**config.mk**
```make
export PLATFORM = asap7
export DESIGN_NAME = tiny_cpu_core_flat
export DESIGN_NICKNAME = d
export VERILOG_FILES = /design/src/rtl/tiny_cpu_core_if.sv /design/src/rtl/tiny_cpu_core.sv /design/src/flat_wrapper.sv
export SDC_FILE = /design/constraint.sdc
export NUM_CORES = 1
export LEC_CHECK = 0
export BUFFER_PORTS_ARGS = -buffer_cell BUFx4_ASAP7_75t_R
export CAP_MARGIN = 15
export CORE_MARGIN = 1.2
export CORE_UTILIZATION = 55
export CORNER = BC
export CTS_CLUSTER_SIZE = 25
export DETAILED_ROUTE_END_ITERATION = 8
export PLACE_DENSITY = 0.83
export SYNTH_ARGS = -nofsm -noshare
export SYNTH_HDL_FRONTEND = slang
export SYNTH_SLANG_ARGS = --single-unit
```
**constraint.sdc**
```tcl
# times in ps, capacitances in fF
create_clock -name clk -period 397 [get_ports clk]
set_clock_uncertainty 15 [all_clocks]
set_input_delay 79.4 -clock clk [delete_from_list [all_inputs] [get_ports clk]]
set_output_delay 79.4 -clock clk [all_outputs]
set_load 2 [all_outputs]
```
**src/rtl/tiny_cpu_core_if.sv**
```systemverilog
// Instruction-fetch and data-memory bus of tiny_cpu_core.
// master = core side, slave = ROM/data-memory side.
interface tiny_cpu_core_if #(
  parameter int DATA_W = 4,
  parameter int REG_AW = 3,
  parameter int PC_W   = 3
);
  localparam int IW = 6 + 3 * REG_AW;

  logic [PC_W-1:0]   i_addr;
  logic [IW-1:0]     i_data;
  logic              d_req;
  logic              d_we;
  logic [DATA_W-1:0] d_addr;
  logic [DATA_W-1:0] d_wdata;
  logic [DATA_W-1:0] d_rdata;
  logic              d_ack;

  modport master (
    output i_addr, d_req, d_we, d_addr, d_wdata,
    input  i_data, d_rdata, d_ack
  );

  modport slave (
    input  i_addr, d_req, d_we, d_addr, d_wdata,
    output i_data, d_rdata, d_ack
  );
endinterface

```
**src/rtl/tiny_cpu_core.sv**
```systemverilog
// Multi-cycle parametrised CPU core: FETCH/EXEC/MEM(/HALT) FSM, req/ack data bus, GPO.
// Optional halt instruction enabled by defining TINY_CPU_HALT_EN.
module tiny_cpu_core #(
  parameter int DATA_W = 4,
  parameter int REG_AW = 3,
  parameter int PC_W   = 3
) (
  input  logic                clk,
  input  logic                rst,
  input  logic                en,
  tiny_cpu_core_if.master     bus,
  output logic [DATA_W-1:0]   gpo,
  output logic                halted
);
  localparam int          IW   = 6 + 3 * REG_AW;
  localparam int unsigned NREG = 2 ** REG_AW;

`ifdef TINY_CPU_HALT_EN
  typedef enum logic [1:0] {S_FETCH, S_EXEC, S_MEM, S_HALT} state_t;
`else
  typedef enum logic [1:0] {S_FETCH, S_EXEC, S_MEM} state_t;
`endif

  typedef enum logic [2:0] {
    T_ALU, T_LOAD, T_STORE, T_IMM, T_JUMP, T_CJUMP, T_HALT, T_NOP
  } op_t;

  typedef enum logic [2:0] {
    F_ADD, F_AND, F_OR, F_XOR, F_NOT, F_EQ, F_LT, F_SHL1
  } func_t;

  state_t            r_state;
  logic [PC_W-1:0]   r_pc;
  logic [IW-1:0]     r_ir;
  logic [DATA_W-1:0] r_regs [NREG];
  logic [DATA_W-1:0] r_gpo;
  logic              r_d_req;
  logic              r_d_we;
  logic [DATA_W-1:0] r_d_addr;
  logic [DATA_W-1:0] r_d_wdata;
  logic              r_halted;

  op_t               w_type;
  logic [REG_AW-1:0] w_rd;
  logic [REG_AW-1:0] w_rs2;
  logic [REG_AW-1:0] w_rs1;
  func_t             w_func;
  logic [DATA_W-1:0] w_a;
  logic [DATA_W-1:0] w_b;
  logic [DATA_W-1:0] w_d;
  logic [DATA_W-1:0] w_alu;
  logic [PC_W-1:0]   w_pc_inc;
  logic              w_gpo_store;

  assign w_type   = op_t'(r_ir[IW-1 -: 3]);
  assign w_rd     = r_ir[IW-4 -: REG_AW];
  assign w_rs2    = r_ir[3+2*REG_AW-1 -: REG_AW];
  assign w_rs1    = r_ir[3+REG_AW-1 -: REG_AW];
  assign w_func   = func_t'(r_ir[2:0]);

  // Asynchronous reads; a same-cycle write lands on the edge, so reads see the old value.
  assign w_a      = r_regs[w_rs1];
  assign w_b      = r_regs[w_rs2];
  assign w_d      = r_regs[w_rd];
  assign w_pc_inc = r_pc + PC_W'(1);
  assign w_gpo_store = (w_type == T_STORE) && (w_d == '1);

  always_comb begin
    w_alu = '0;
    unique case (w_func)
      F_ADD:  w_alu = w_a + w_b;
      F_AND:  w_alu = w_a & w_b;
      F_OR:   w_alu = w_a | w_b;
      F_XOR:  w_alu = w_a ^ w_b;
      F_NOT:  w_alu = ~w_a;
      F_EQ:   w_alu = DATA_W'(w_a == w_b);
      F_LT:   w_alu = DATA_W'(w_a < w_b);
      F_SHL1: w_alu = w_a << 1;
      default: w_alu = '0;
    endcase
  end

  always_ff @(posedge clk) begin
    if (rst) begin
      r_state   <= S_FETCH;
      r_pc      <= '0;
      r_ir      <= '0;
      r_gpo     <= '0;
      r_d_req   <= 1'b0;
      r_d_we    <= 1'b0;
      r_d_addr  <= '0;
      r_d_wdata <= '0;
      r_halted  <= 1'b0;
      for (int unsigned i = 0; i < NREG; i++) r_regs[i] <= '0;
    end else begin
      unique case (r_state)
        S_FETCH: begin
          if (en) begin
            r_ir    <= bus.i_data;
            r_state <= S_EXEC;
          end
        end
        S_EXEC: begin
          r_state <= S_FETCH;
          unique case (w_type)
            T_ALU: begin
              r_regs[w_rd] <= w_alu;
              r_pc         <= w_pc_inc;
            end
            T_IMM: begin
              r_regs[w_rd] <= r_ir[DATA_W-1:0];
              r_pc         <= w_pc_inc;
            end
            T_JUMP:  r_pc <= w_a[PC_W-1:0];
            T_CJUMP: r_pc <= w_b[0] ? w_a[PC_W-1:0] : w_pc_inc;
            T_LOAD, T_STORE: begin
              if (w_gpo_store) begin
                r_gpo <= w_a;
                r_pc  <= w_pc_inc;
              end else begin
                r_d_req   <= 1'b1;
                r_d_we    <= (w_type == T_STORE);
                r_d_addr  <= (w_type == T_STORE) ? w_d : w_a;
                r_d_wdata <= w_a;
                r_state   <= S_MEM;
              end
            end
`ifdef TINY_CPU_HALT_EN
            T_HALT: begin
              r_halted <= 1'b1;
              r_state  <= S_HALT;
            end
`endif
            default: r_pc <= w_pc_inc;
          endcase
        end
        S_MEM: begin
          if (bus.d_ack) begin
            if (!r_d_we) r_regs[w_rd] <= bus.d_rdata;
            r_d_req <= 1'b0;
            r_pc    <= w_pc_inc;
            r_state <= S_FETCH;
          end
        end
`ifdef TINY_CPU_HALT_EN
        S_HALT: r_state <= S_HALT;
`endif
        default: r_state <= S_FETCH;
      endcase
    end
  end

  assign bus.i_addr  = r_pc;
  assign bus.d_req   = r_d_req;
  assign bus.d_we    = r_d_we;
  assign bus.d_addr  = r_d_addr;
  assign bus.d_wdata = r_d_wdata;
  assign gpo         = r_gpo;

`ifdef TINY_CPU_HALT_EN
  assign halted = r_halted;
`else
  assign halted = 1'b0;
  logic w_unused_halted;
  assign w_unused_halted = r_halted;
`endif
endmodule

```
**src/flat_wrapper.sv**
```systemverilog
// flat-port wrapper written by rule: the top's interface ports become plain ports
module tiny_cpu_core_flat 
#(
  parameter int DATA_W = 4,
  parameter int REG_AW = 3,
  parameter int PC_W   = 3
)
  (clk, rst, en, gpo, halted, bus_i_addr, bus_d_req, bus_d_we, bus_d_addr, bus_d_wdata, bus_i_data, bus_d_rdata, bus_d_ack);
  tiny_cpu_core_if #(.DATA_W(DATA_W), .REG_AW(REG_AW), .PC_W(PC_W)) bus_i ();
  input  logic clk;
  input  logic rst;
  input  logic en;
  output logic [DATA_W-1:0] gpo;
  output logic halted;
  output wire logic [$bits(bus_i.i_addr)-1:0] bus_i_addr;
  output wire logic [$bits(bus_i.d_req)-1:0] bus_d_req;
  output wire logic [$bits(bus_i.d_we)-1:0] bus_d_we;
  output wire logic [$bits(bus_i.d_addr)-1:0] bus_d_addr;
  output wire logic [$bits(bus_i.d_wdata)-1:0] bus_d_wdata;
  input wire logic [$bits(bus_i.i_data)-1:0] bus_i_data;
  input wire logic [$bits(bus_i.d_rdata)-1:0] bus_d_rdata;
  input wire logic [$bits(bus_i.d_ack)-1:0] bus_d_ack;
  assign bus_i_addr = bus_i.i_addr;
  assign bus_d_req = bus_i.d_req;
  assign bus_d_we = bus_i.d_we;
  assign bus_d_addr = bus_i.d_addr;
  assign bus_d_wdata = bus_i.d_wdata;
  assign bus_i.i_data = bus_i_data;
  assign bus_i.d_rdata = bus_d_rdata;
  assign bus_i.d_ack = bus_d_ack;
  tiny_cpu_core #(.DATA_W(DATA_W), .REG_AW(REG_AW), .PC_W(PC_W)) u_core (.clk(clk), .rst(rst), .en(en), .bus(bus_i), .gpo(gpo), .halted(halted));
endmodule
```
# Word level (Yosys, flattened, before mapping)
# Memories as Yosys holds them, arrays and structs flattened. A register that Yosys moved wholly into a read port is not among the register bits.
# Cells that the tools add are included.
# W data, S select, Z words.
# classes
add_sub_neg	2
n_div	0
multipliers	0
n_eq_ne	21
bitwise	7
n_shift	0
mux	42
order_cmp	1
n_reduce_logical	13
# ops
operator	n
$pmux W4 S8	1
$mux W3	10
$mux W1	19
$eq A3 B3 Y1 const B	6
$mux W4	4
$eq A3 B2 Y1 const B	4
$pmux W3 S3	1
$reduce_and A3 Y1	3
$mux W2	4
$eq A3 B1 Y1 const B	2
$logic_not A3 Y1	2
$ne A2 B2 Y1 const B	3
$pmux W2 S3	1
$pmux W3 S2	1
$add A4 B4 Y4	1
$and A4 B4 Y4	1
$eq A4 B4 Y1	1
$eq A4 B4 Y1 const B	1
$lt A4 B4 Y1	1
$not A4 Y4	1
$or A4 B4 Y4	1
$reduce_and A2 Y1	2
$reduce_and A4 Y1	1
$reduce_or A4 Y1	1
other kinds (13)	14
# word_totals
n_memories	1
elab_cells	95
input_bits	23
rom_bits	0
latch_bits	0
mem_bits_rw	32
output_inout_bits	18
regBits	34
# memory_table
name	depth	word_bits	rd	rd_clocked_by_memory_dff	wr	line_no	rtl
u_core.r_regs	8	4	3	3	8	tiny_cpu_core.sv:35	logic [DATA_W-1:0] r_regs [NREG];

# Depth between registers and ports, before layout
# Gate-level depths: netlist of run 1.
# logic_depth
ltp_word	9
mapped_depth	14

# Worst setup path before layout of run 1
# Ideal clock, no wire load.
# synth_path
path_type	register to register
startpoint	register with a tool-made name
endpoint	memory u_core.r_regs[2][3]
t_required_ps	366.8
path_stages_with_launch	14
slack_ps	47.5
path_buffers	1
setup_time_ps	15.2
period_less_slack_ps	349.5
t_arrival_ps	319.4
cell_sequence	DFFHQNx1 -> BUFx6f -> NAND2x1 -> OA211x2 -> OR3x1 -> AND4x1 -> INVx1 -> FAx1 -> FAx1 -> AO22x1 -> OA21x2 -> AO31x2 -> OA31x2 -> OA31x2
# synth_lines
element	line_no
to (decl)	tiny_cpu_core.sv:35

==> results_dict.tcl, run 1 <==
set metrics [dict create \
    io_pins 41 \
    numCtsBuffers 9 \
    fmax_mhz 2700 \
    drive_above_1_share_pct 35.9 \
    hold_path_class "reg -> reg" \
    drtAntennaViolNets 0 \
    crit_fanout 13 \
    relSlewSlack_pct 39.9 \
    cp_data_arrival_time_ps 397 \
    synth_cell_types 40 \
    setup_violations 0 \
    ctsResizeCount 0 \
    ff2ff_setup_slack_ps 27 \
    status "completed" \
    cts_tree "done" \
    period_share_pct 93.3 \
    drt-m2-wl_um 599 \
    wl_per_cell_um 2.23 \
    cp_slowest_cell "DFFHQNx1" \
    m3WireLength_um 807 \
    switching_share_pct 33.8 \
    timing.rr.end "u_core.r_regs[4][3]" \
    dr.first_iter.drc_count 121 \
    clkLatencyLatePin_ps 49 \
    first_pass_iters 4 \
    comb_power_share_pct 31.5 \
    cp.required_ps 424 \
    synth_cells 597 \
    cap_viol_max_count 0 \
    hold_start "u_core.bus.d_addr[0]" \
    min_period_ps 370 \
    grt_use_total_pct 10.0 \
    worstMarginPinSlew_ps 192 \
    start_util_pct 56.7 \
    drc_errors 0 \
    critPathTopFamily "compound AO/OA/AOI/OAI gates" \
    power.density_nw_per_um2 9420 \
    start_kind "flip-flop" \
    overflow 0 \
    postCtsSetupBuffers 0 \
    grt_max_degree 33 \
    hpwl_um 1240 \
    dpl_worst_slack_ps 25.7 \
    m4_length_um 139 \
    path_clk_slew_ps 18 \
    hold_violations 0 \
    power_frac_clock_pct 26.1 \
    r2r_cells 13 \
    hold_end "u_core.bus.d_addr[0]" \
    tns_ps 0 \
    root_buffer "BUFx4" \
    route.top_layer_used "M6" \
    syn2layout_area_growth_pct 8.40 \
    vias 5661 \
    gp_congestion 0.589 \
    die_h_um 14.0 \
    internal_power_mw 0.503 \
    core_region_area_um2 131 \
    syn_area_um2 74.3 \
    grt_pass1_vias 5204 \
    holdBufCountCts 0 \
    yosysSeqAreaShare_pct 29.4 \
    irDropWorstVdd_mv 2.50 \
    totalWireLength_um 1590 \
    htreeDepth 3 \
    numPortBuffers 39 \
    fp-row-count 42 \
    antenna-diode-count 0 \
    crit_chain "BUFx3 -> NOR2x1 -> AO21x1 -> AOI211x1 -> NOR2x1 -> INVx1 -> FAx1 -> FAx1 -> AO22x1 -> OA21x2 -> AO31x2 -> OA31x2 -> OA31x2" \
    p_sw_mw 0.256 \
    p_leak_nw 53.5 \
    fp.dieArea_um2 197 \
    die_width_um 14.0 \
    rsz0062_at_grt "false" \
    p_seq_share_pct 42.4 \
    endpoint_kind "flip-flop" \
    vias_per_cell 7.96 \
    slew_violations 0 \
    synth.avg_cell_area_um2 0.125 \
    grt_pass1_wl_um 2530 \
    critPathMaxStageDelay_ps 71 \
    fin_ws_ps 26.6 \
    ys_warn_count 1 \
    layout.nets 647 \
    cts_buffer_depth 2 \
    min_path_cells 1 \
    cp_num_buf_inv 2 \
    synth-seq-cells 75 \
    crit_type "reg -> reg" \
    synth_nets 622 \
    cts.sinks 75 \
]
[synthesized netlist by cell type, drive strengths merged]
| library cell | count | area (um^2) |
|---|---|---|
| XNOR2 | 2 | 0.335 |
| AND4 | 7 | 0.714 |
| NOR3 | 8 | 1.28 |
| AOI21 | 8 | 0.933 |
| XOR2 | 2 | 0.321 |
| OA211 | 82 | 9.56 |
| OA31 | 18 | 3.94 |
| AND3 | 23 | 2.01 |
| FA | 2 | 0.408 |
| AND2 | 23 | 2.07 |
| TIELO | 1 | 0.0437 |
| AO31 | 3 | 0.700 |
| AO221 | 7 | 1.02 |
| NOR2 | 22 | 1.92 |
| AO22 | 2 | 0.262 |
| MAJ | 2 | 0.262 |
| OR5 | 1 | 0.117 |
| AO211 | 7 | 1.63 |
| OAI21 | 4 | 0.467 |
| AO32 | 10 | 1.17 |
| BUF | 35 | 2.92 |
| AND5 | 3 | 0.350 |
| OR3 | 33 | 2.90 |
| OR4 | 1 | 0.102 |
| OA22 | 1 | 0.146 |
| AO21 | 33 | 2.89 |
| AOI22 | 1 | 0.146 |
| OR2 | 8 | 0.700 |
| DFFHQN | 75 | 21.9 |
| AOI211 | 11 | 1.92 |
| NAND2 | 79 | 6.91 |
| INV | 72 | 3.18 |
| OA21 | 11 | 1.12 |
[how the worst max path moves through the flow]
stage	endpoint	slack [ps]	cells past startpoint
floorplan	u_core.r_regs[2][3]	47	13
global placement	u_core.r_regs[1][3]	30	13
detailed placement	u_core.r_regs[4][3]	26	13
CTS	u_core.r_regs[4][3]	28	13
global route	u_core.r_regs[3][3]	14	13
finish	u_core.r_regs[4][3]	27	13
[stage by stage]
step	util (%)	instance area [um^2]	total power, mW	hold slack (ps)	std cells
2_1_floorplan	-	74.3	0.536	24.0	597
3_3_place_gp	60.2	78.8	0.566	25.3	695
3_5_place_dp	60.2	78.8	0.569	26.0	695
4_1_cts	61.5	80.6	0.758	26.0	711
5_1_grt	61.5	80.6	0.779	27.6	711
6_report	61.5	80.6	0.759	25.9	711
[per-layer routing]
layer,vias up,global-route usage [%]
M7,-,0
M6,0,0
M5,2,2.88
M4,40,2.00
M3,363,20.8
M2,3075,22.6
M1,2181,-
[layout make-up]
cell class / count / area, um^2
multi-input cells: 414 / 46.3
tie cells: 1 / 0.0437
well taps: 84 / 2.45
fillers: 660 / 50.5
repair buffers: 49 / 4.97
clock inverters: 4 / 0.394
clock buffers: 12 / 1.34
flip-flops and latches: 75 / 21.9
inverters: 72 / 3.18
[kinds of logic (layout without fill, tap and decap cells)]
group / count (synthesis) / in the layout / share of synthesized area, %
adders and majority gates: 4 / 4 / 0.902
and+or+nand+nor: 208 / 208 / 25.7
AOI/OAI and AO/OA: 198 / 198 / 34.9
other: 1 / 1 / 0.0588
buffers and inverters: 107 / 137 / 8.20
xor gates and xnor gates: 4 / 4 / 0.883
DFF: 75 / 75 / 29.4
[power by group through the flow]
stage	clock [mW]	sequential (mW)	combinational (mW)
6_report	0.198	0.322	0.239
2_1_floorplan	0	0.326	0.210
3_3_place_gp	0	0.332	0.234
3_5_place_dp	0	0.332	0.237
4_1_cts	0.199	0.322	0.238
5_1_grt	0.207	0.323	0.249
[placed cells by master (no fill, tap or decap), types with 2 or more instances in the layout]
cell type / n
BUFx4: 48
AND2x2: 22
INVx5: 2
OR2x2: 8
INVx1: 71
MAJx2: 2
OR3x1: 32
AOI211x1: 11
XOR2x2: 2
BUFx6f: 2
AND4x1: 7
AOI21x1: 8
DFFHQNx1: 75
AO32x1: 10
AND5x1: 3
NOR3x1: 8
AO31x2: 3
OA21x2: 11
NAND2x1: 79
BUFx3: 8
FAx1: 2
OA31x2: 18
OA211x2: 82
AO21x1: 33
AO22x1: 2
AO221x1: 7
INVx3: 2
OAI21x1: 4
NOR2x1: 22
AND3x1: 23
AO211x2: 7
(Power assumes the default switching activity.)
==> inputs of run 2 (changes only) <==
CORE_UTILIZATION = 50   (was 55)
PLACE_DENSITY = 0.77   (was 0.83)
clock period = 447 ps   (was 397 ps; I/O delays follow)
==> run 2 against run 1 <==
  * Combinational power is 14% lower
  * Fmax is 3.2% lower
  * Clock power is 6% lower
  * Sequential cell count stayed put
  * Final area is 0.18% lower
  * Non-clock buffer count is 5 lower
  * Register-to-register slack better by 38 ps
  * Critical path depth is 1 lower
  * Via count is 0.85% higher
  * Sequential power is 9.9% lower
  * Wire length is 5.5% higher
  * Sequential share of layout area hardly changed
  * Highest routed layer is now M5
==> results_dict.tcl, run 2 (synthesis gave the netlist of run 1 again) <==
set metrics [dict create \
    die_h_um 14.6 \
    irDropWorstVdd_mv 2.39 \
    final_common_cell "OA211x2" \
    cp.required_ps 477 \
    holdBufCountCts 0 \
    first_pass_iters 4 \
    critical_path_depth 12 \
    status "completed" \
    grt_pass1_wl_um 2610 \
    power.density_nw_per_um2 8490 \
    core_region_area_um2 144 \
    grt_use_total_pct 9.76 \
    fmax_mhz 2610 \
    die_width_um 14.6 \
    grt_pass1_vias 5095 \
    overflow 0 \
    crit_type "reg -> reg" \
    drt-m2-wl_um 622 \
    grt_max_degree 34 \
    antenna-diode-count 0 \
    comb_power_share_pct 30.2 \
    endpoint_kind "flip-flop" \
    path_clk_slew_ps 22 \
    hpwl_um 1310 \
    worstMarginPinSlew_ps 193 \
    slew_violations 0 \
    drc_errors 0 \
    final_cell_mix "OA211x2 (82), NAND2x1 (79), DFFHQNx1 (75), INVx1 (71), BUFx4 (48)" \
    ctsResizeCount 0 \
    cp_slowest_cell "DFFHQNx1" \
    internal_power_mw 0.441 \
    hold_violations 0 \
    multiInputGateArea_um2 46.3 \
    htreeDepth 3 \
    min_period_ps 383 \
    switching_share_pct 35.3 \
    m4_length_um 197 \
    placed_cell_area_um2 78.4 \
    root_buffer "BUFx4" \
    start_util_pct 51.5 \
    cts_tree "done" \
    wl_per_cell_um 2.36 \
    tns_ps 0 \
    cap_viol_max_count 0 \
    io_pins 41 \
    cp_num_buf_inv 2 \
    cts.sinks 75 \
    dr.first_iter.drc_count 139 \
    totalWireLength_um 1670 \
    p_seq_share_pct 42.5 \
    p_leak_nw 52.9 \
    fp-row-count 44 \
    r2r_cells 12 \
    critPathMaxStageDelay_ps 63 \
    clkLatencyLatePin_ps 51 \
    critPathTopFamily "compound AO/OA/AOI/OAI gates" \
    start_kind "flip-flop" \
    rsz0062_at_grt "false" \
    p_sw_mw 0.241 \
    drive_above_1_share_pct 35.4 \
    vias 5709 \
    m3WireLength_um 806 \
    crit_fanout 11 \
    power_frac_clock_pct 27.3 \
    final_area_um2 80.4 \
    crit_chain "INVx1 -> OA211x2 -> OR3x1 -> AND4x1 -> INVx1 -> FAx1 -> FAx1 -> AO22x1 -> OA21x2 -> AO31x2 -> OA31x2 -> OA31x2" \
    cts_buffer_depth 2 \
    layout.nets 642 \
    drtAntennaViolNets 0 \
    seqCellArea_um2 21.9 \
    syn2layout_area_growth_pct 8.20 \
    hold_path_class "reg -> reg" \
    fp.dieArea_um2 213 \
    numPortBuffers 39 \
    dp.cells 694 \
    period_share_pct 85.6 \
    cp_data_arrival_time_ps 413 \
    relSlewSlack_pct 39.6 \
    vias_per_cell 8.04 \
    gp_congestion 0.592 \
    nFillCells 702 \
    numCtsBuffers 9 \
    setup_violations 0 \
    min_path_cells 1 \
    final_cells 710 \
    postCtsSetupBuffers 0 \
    fin_hold_ws_ps 25.6 \
]
[run 2: cell types whose count changed in the layout (fill, tap and decap cells not counted), sizes merged]
cell	previous run	this run
BUF	61	54
INV	76	77
CKINVDC	0	1
[run 2: power groups by stage]
stage               clock network, mW  registers (mW)  logic, mW
floorplan                           0           0.289      0.187
global placement                    0           0.300      0.202
detailed placement                  0           0.300      0.204
CTS                             0.187           0.290      0.205
global route                    0.195           0.291      0.214
finish                          0.186           0.290      0.206
[run 2: final cells by class]
cell class / instances / share of cell area (%)
Clock buffer: 10 / 1.43
Multi-Input combinational cell: 414 / 57.6
Inverter: 72 / 3.95
Tie cell: 1 / 0.0544
Clock inverter: 6 / 1.09
Sequential cell: 75 / 27.2
Timing Repair Buffer: 44 / 5.49
Tap cell: 88 / 3.19
[run 2: path summary, 6_finish.rpt]
check / startpoint / end / slack (ps)
worst max-delay path: flip-flop / u_core.r_regs[0][3] / 64
worst min-delay path: u_core.bus.i_addr[2] / u_core.bus.i_addr[2] / 26
worst max register to register: flip-flop / u_core.r_regs[0][3] / 64
worst min register to register: u_core.bus.i_addr[2] / u_core.bus.i_addr[2] / 26
[run 2: layer usage]
| metal | up-vias | share of wire (%) | GRT usage [%] |
|---|---|---|---|
| M1 | 2171 | - | - |
| M2 | 3053 | 37 | 22.4 |
| M3 | 438 | 48 | 19.5 |
| M4 | 47 | 12 | 2.89 |
| M5 | 0 | 2.9 | 2.58 |
| M6 | 0 | 0 | 0 |
| M7 | - | 0 | 0 |
[run 2: stage by stage]
step,setup slack [ps],utilization [%],power (mW)
floorplan,97.5,-,0.476
global placement,68.7,54.3,0.502
detailed placement,62.5,54.3,0.505
CTS,66.7,55.7,0.683
global route,52.3,55.7,0.701
finish,64.4,55.7,0.683
==> inputs of run 3 (changes only) <==
PLACE_DENSITY = 0.76   (was 0.77)
==> run 3 against run 2 <==
  * Setup slack worse by 2.3 ps
  * Global-route usage down 0.44 points
  * Largest cell class unchanged
  * Clock power is essentially flat
  * Final area fell by 0.25%
  * Critical endpoint is now u_core.r_regs[7][3]
  * Utilization shrank 0.14 points
  * Wire length decreased by 3.0%
  * Combinational power about the same
  * First-iteration DRC count rose by 19%
  * Die area did not move
==> results_dict.tcl, run 3 (synthesis gave the netlist of run 1 again) <==
set metrics [dict create \
    min_period_ps 385 \
    postCtsSetupBuffers 0 \
    endpoint_kind "flip-flop" \
    slew_violations 0 \
    antenna-diode-count 0 \
    dpl_worst_slack_ps 62.6 \
    layout.nets 641 \
    core_region_area_um2 144 \
    syn2layout_area_growth_pct 7.92 \
    final_cell_mix "OA211x2 (82), NAND2x1 (79), DFFHQNx1 (75), INVx1 (71), BUFx4 (48)" \
    power.density_nw_per_um2 8540 \
    irDropWorstVdd_mv 2.95 \
    period_share_pct 86.1 \
    cts_tree "done" \
    nFillCells 748 \
    hold_start "u_core.bus.d_addr[0]" \
    relSlewSlack_pct 39.8 \
    hpwl_um 1270 \
    holdBufCountCts 0 \
    wl_per_cell_um 2.29 \
    fmax_mhz 2600 \
    grt_use_total_pct 9.32 \
    totalWireLength_um 1620 \
    numCtsBuffers 9 \
    dr.first_iter.drc_count 165 \
    io_pins 41 \
    ctsResizeCount 0 \
    cts_buffer_depth 2 \
    worstMarginPinSlew_ps 193 \
    die_width_um 14.6 \
    tns_ps 0 \
    drc_errors 0 \
    first_pass_iters 4 \
    vias 5563 \
    clkLatencyLatePin_ps 49 \
    status "completed" \
    cp.required_ps 474 \
    start_util_pct 51.5 \
    fp-row-count 44 \
    grt_max_degree 49 \
    cap_viol_max_count 0 \
    finalPower_mw 0.685 \
    vias_per_cell 7.86 \
    hold_path_class "reg -> reg" \
    path_clk_slew_ps 19 \
    seqCellArea_um2 21.9 \
    multiInputGateArea_um2 46.3 \
    cts.sinks 75 \
    numPortBuffers 39 \
    grt_pass1_vias 4988 \
    setup_violations 0 \
    overflow 0 \
    gp_congestion 0.610 \
    grt_pass1_wl_um 2510 \
    cp_data_arrival_time_ps 411 \
    crit_type "reg -> reg" \
    drive_above_1_share_pct 35.2 \
    rsz0062_at_grt "false" \
    die_h_um 14.6 \
    root_buffer "BUFx4" \
    hold_violations 0 \
    crit_fanout 11 \
    htreeDepth 3 \
    drtAntennaViolNets 0 \
    fin_ws_ps 62.1 \
    final_common_cell "OA211x2" \
    p_leak_nw 53.0 \
    start_kind "flip-flop" \
    fp.dieArea_um2 213 \
]
## run 3: changes by cell type in the layout (fill, tap and decap cells not counted), sizes merged
cell | before | now
INV | 77 | 76
CKINVDC | 1 | 0
## run 3: power by group
group          switching, mW  leakage [nW]  internal (mW)
Clock                 0.0989          1.52         0.0897
Sequential            0.0218          12.3          0.269
Combinational          0.108          39.2         0.0974
Total                  0.229          53.0          0.456
## run 3: area by class of cell
type	instances	share of cell area, %
multi-input cells	414	57.7
flip-flops and latches	75	27.3
repair buffers	43	5.47
inverters	72	3.96
well taps	88	3.20
clock buffers	11	1.84
clock inverters	4	0.473
tie cells	1	0.0545
## run 3: worst max-delay path, stage by stage (launching register included)
cell,delay (ps)
DFFHQNx1,62
INVx1,27
OA211x2,37
OR3x1,31
AND4x1,23
INVx1,14
FAx1,22
FAx1,27
AO22x1,22
OA21x2,17
AO31x2,18
OA31x2,31
OA31x2,27
## run 3: path summary, 6_finish.rpt
path                               end  slack [ps]  cells after the start
setup / recovery   u_core.r_regs[7][3]          62                     12
hold / removal    u_core.bus.d_addr[0]          26                      1
setup reg to reg   u_core.r_regs[7][3]          62                     12
hold reg to reg   u_core.bus.d_addr[0]          26                      1
## run 3: stage by stage
| stage | util (%) | cells | cell area, um^2 | hold WS [ps] |
|---|---|---|---|---|
| 6_report | 55.6 | 708 | 80.2 | 26.2 |
| 5_1_grt | 55.6 | 708 | 80.2 | 27.2 |
| 3_5_place_dp | 54.3 | 693 | 78.4 | 25.9 |
| 2_1_floorplan | - | 597 | 74.3 | 24.0 |
| 4_1_cts | 55.6 | 708 | 80.2 | 26.5 |
| 3_3_place_gp | 54.3 | 693 | 78.4 | 25.6 |
## run 3: per-layer routing
| metal | global-route usage (%) | vias up | wire length (um) |
|---|---|---|---|
| M1 | - | 2167 | - |
| M2 | 21.2 | 3026 | 628 |
| M3 | 19.2 | 334 | 807 |
| M4 | 2.33 | 36 | 146 |
| M5 | 2.45 | 0 | 41 |
| M6 | 0 | 0 | 0 |
| M7 | 0 | - | 0 |
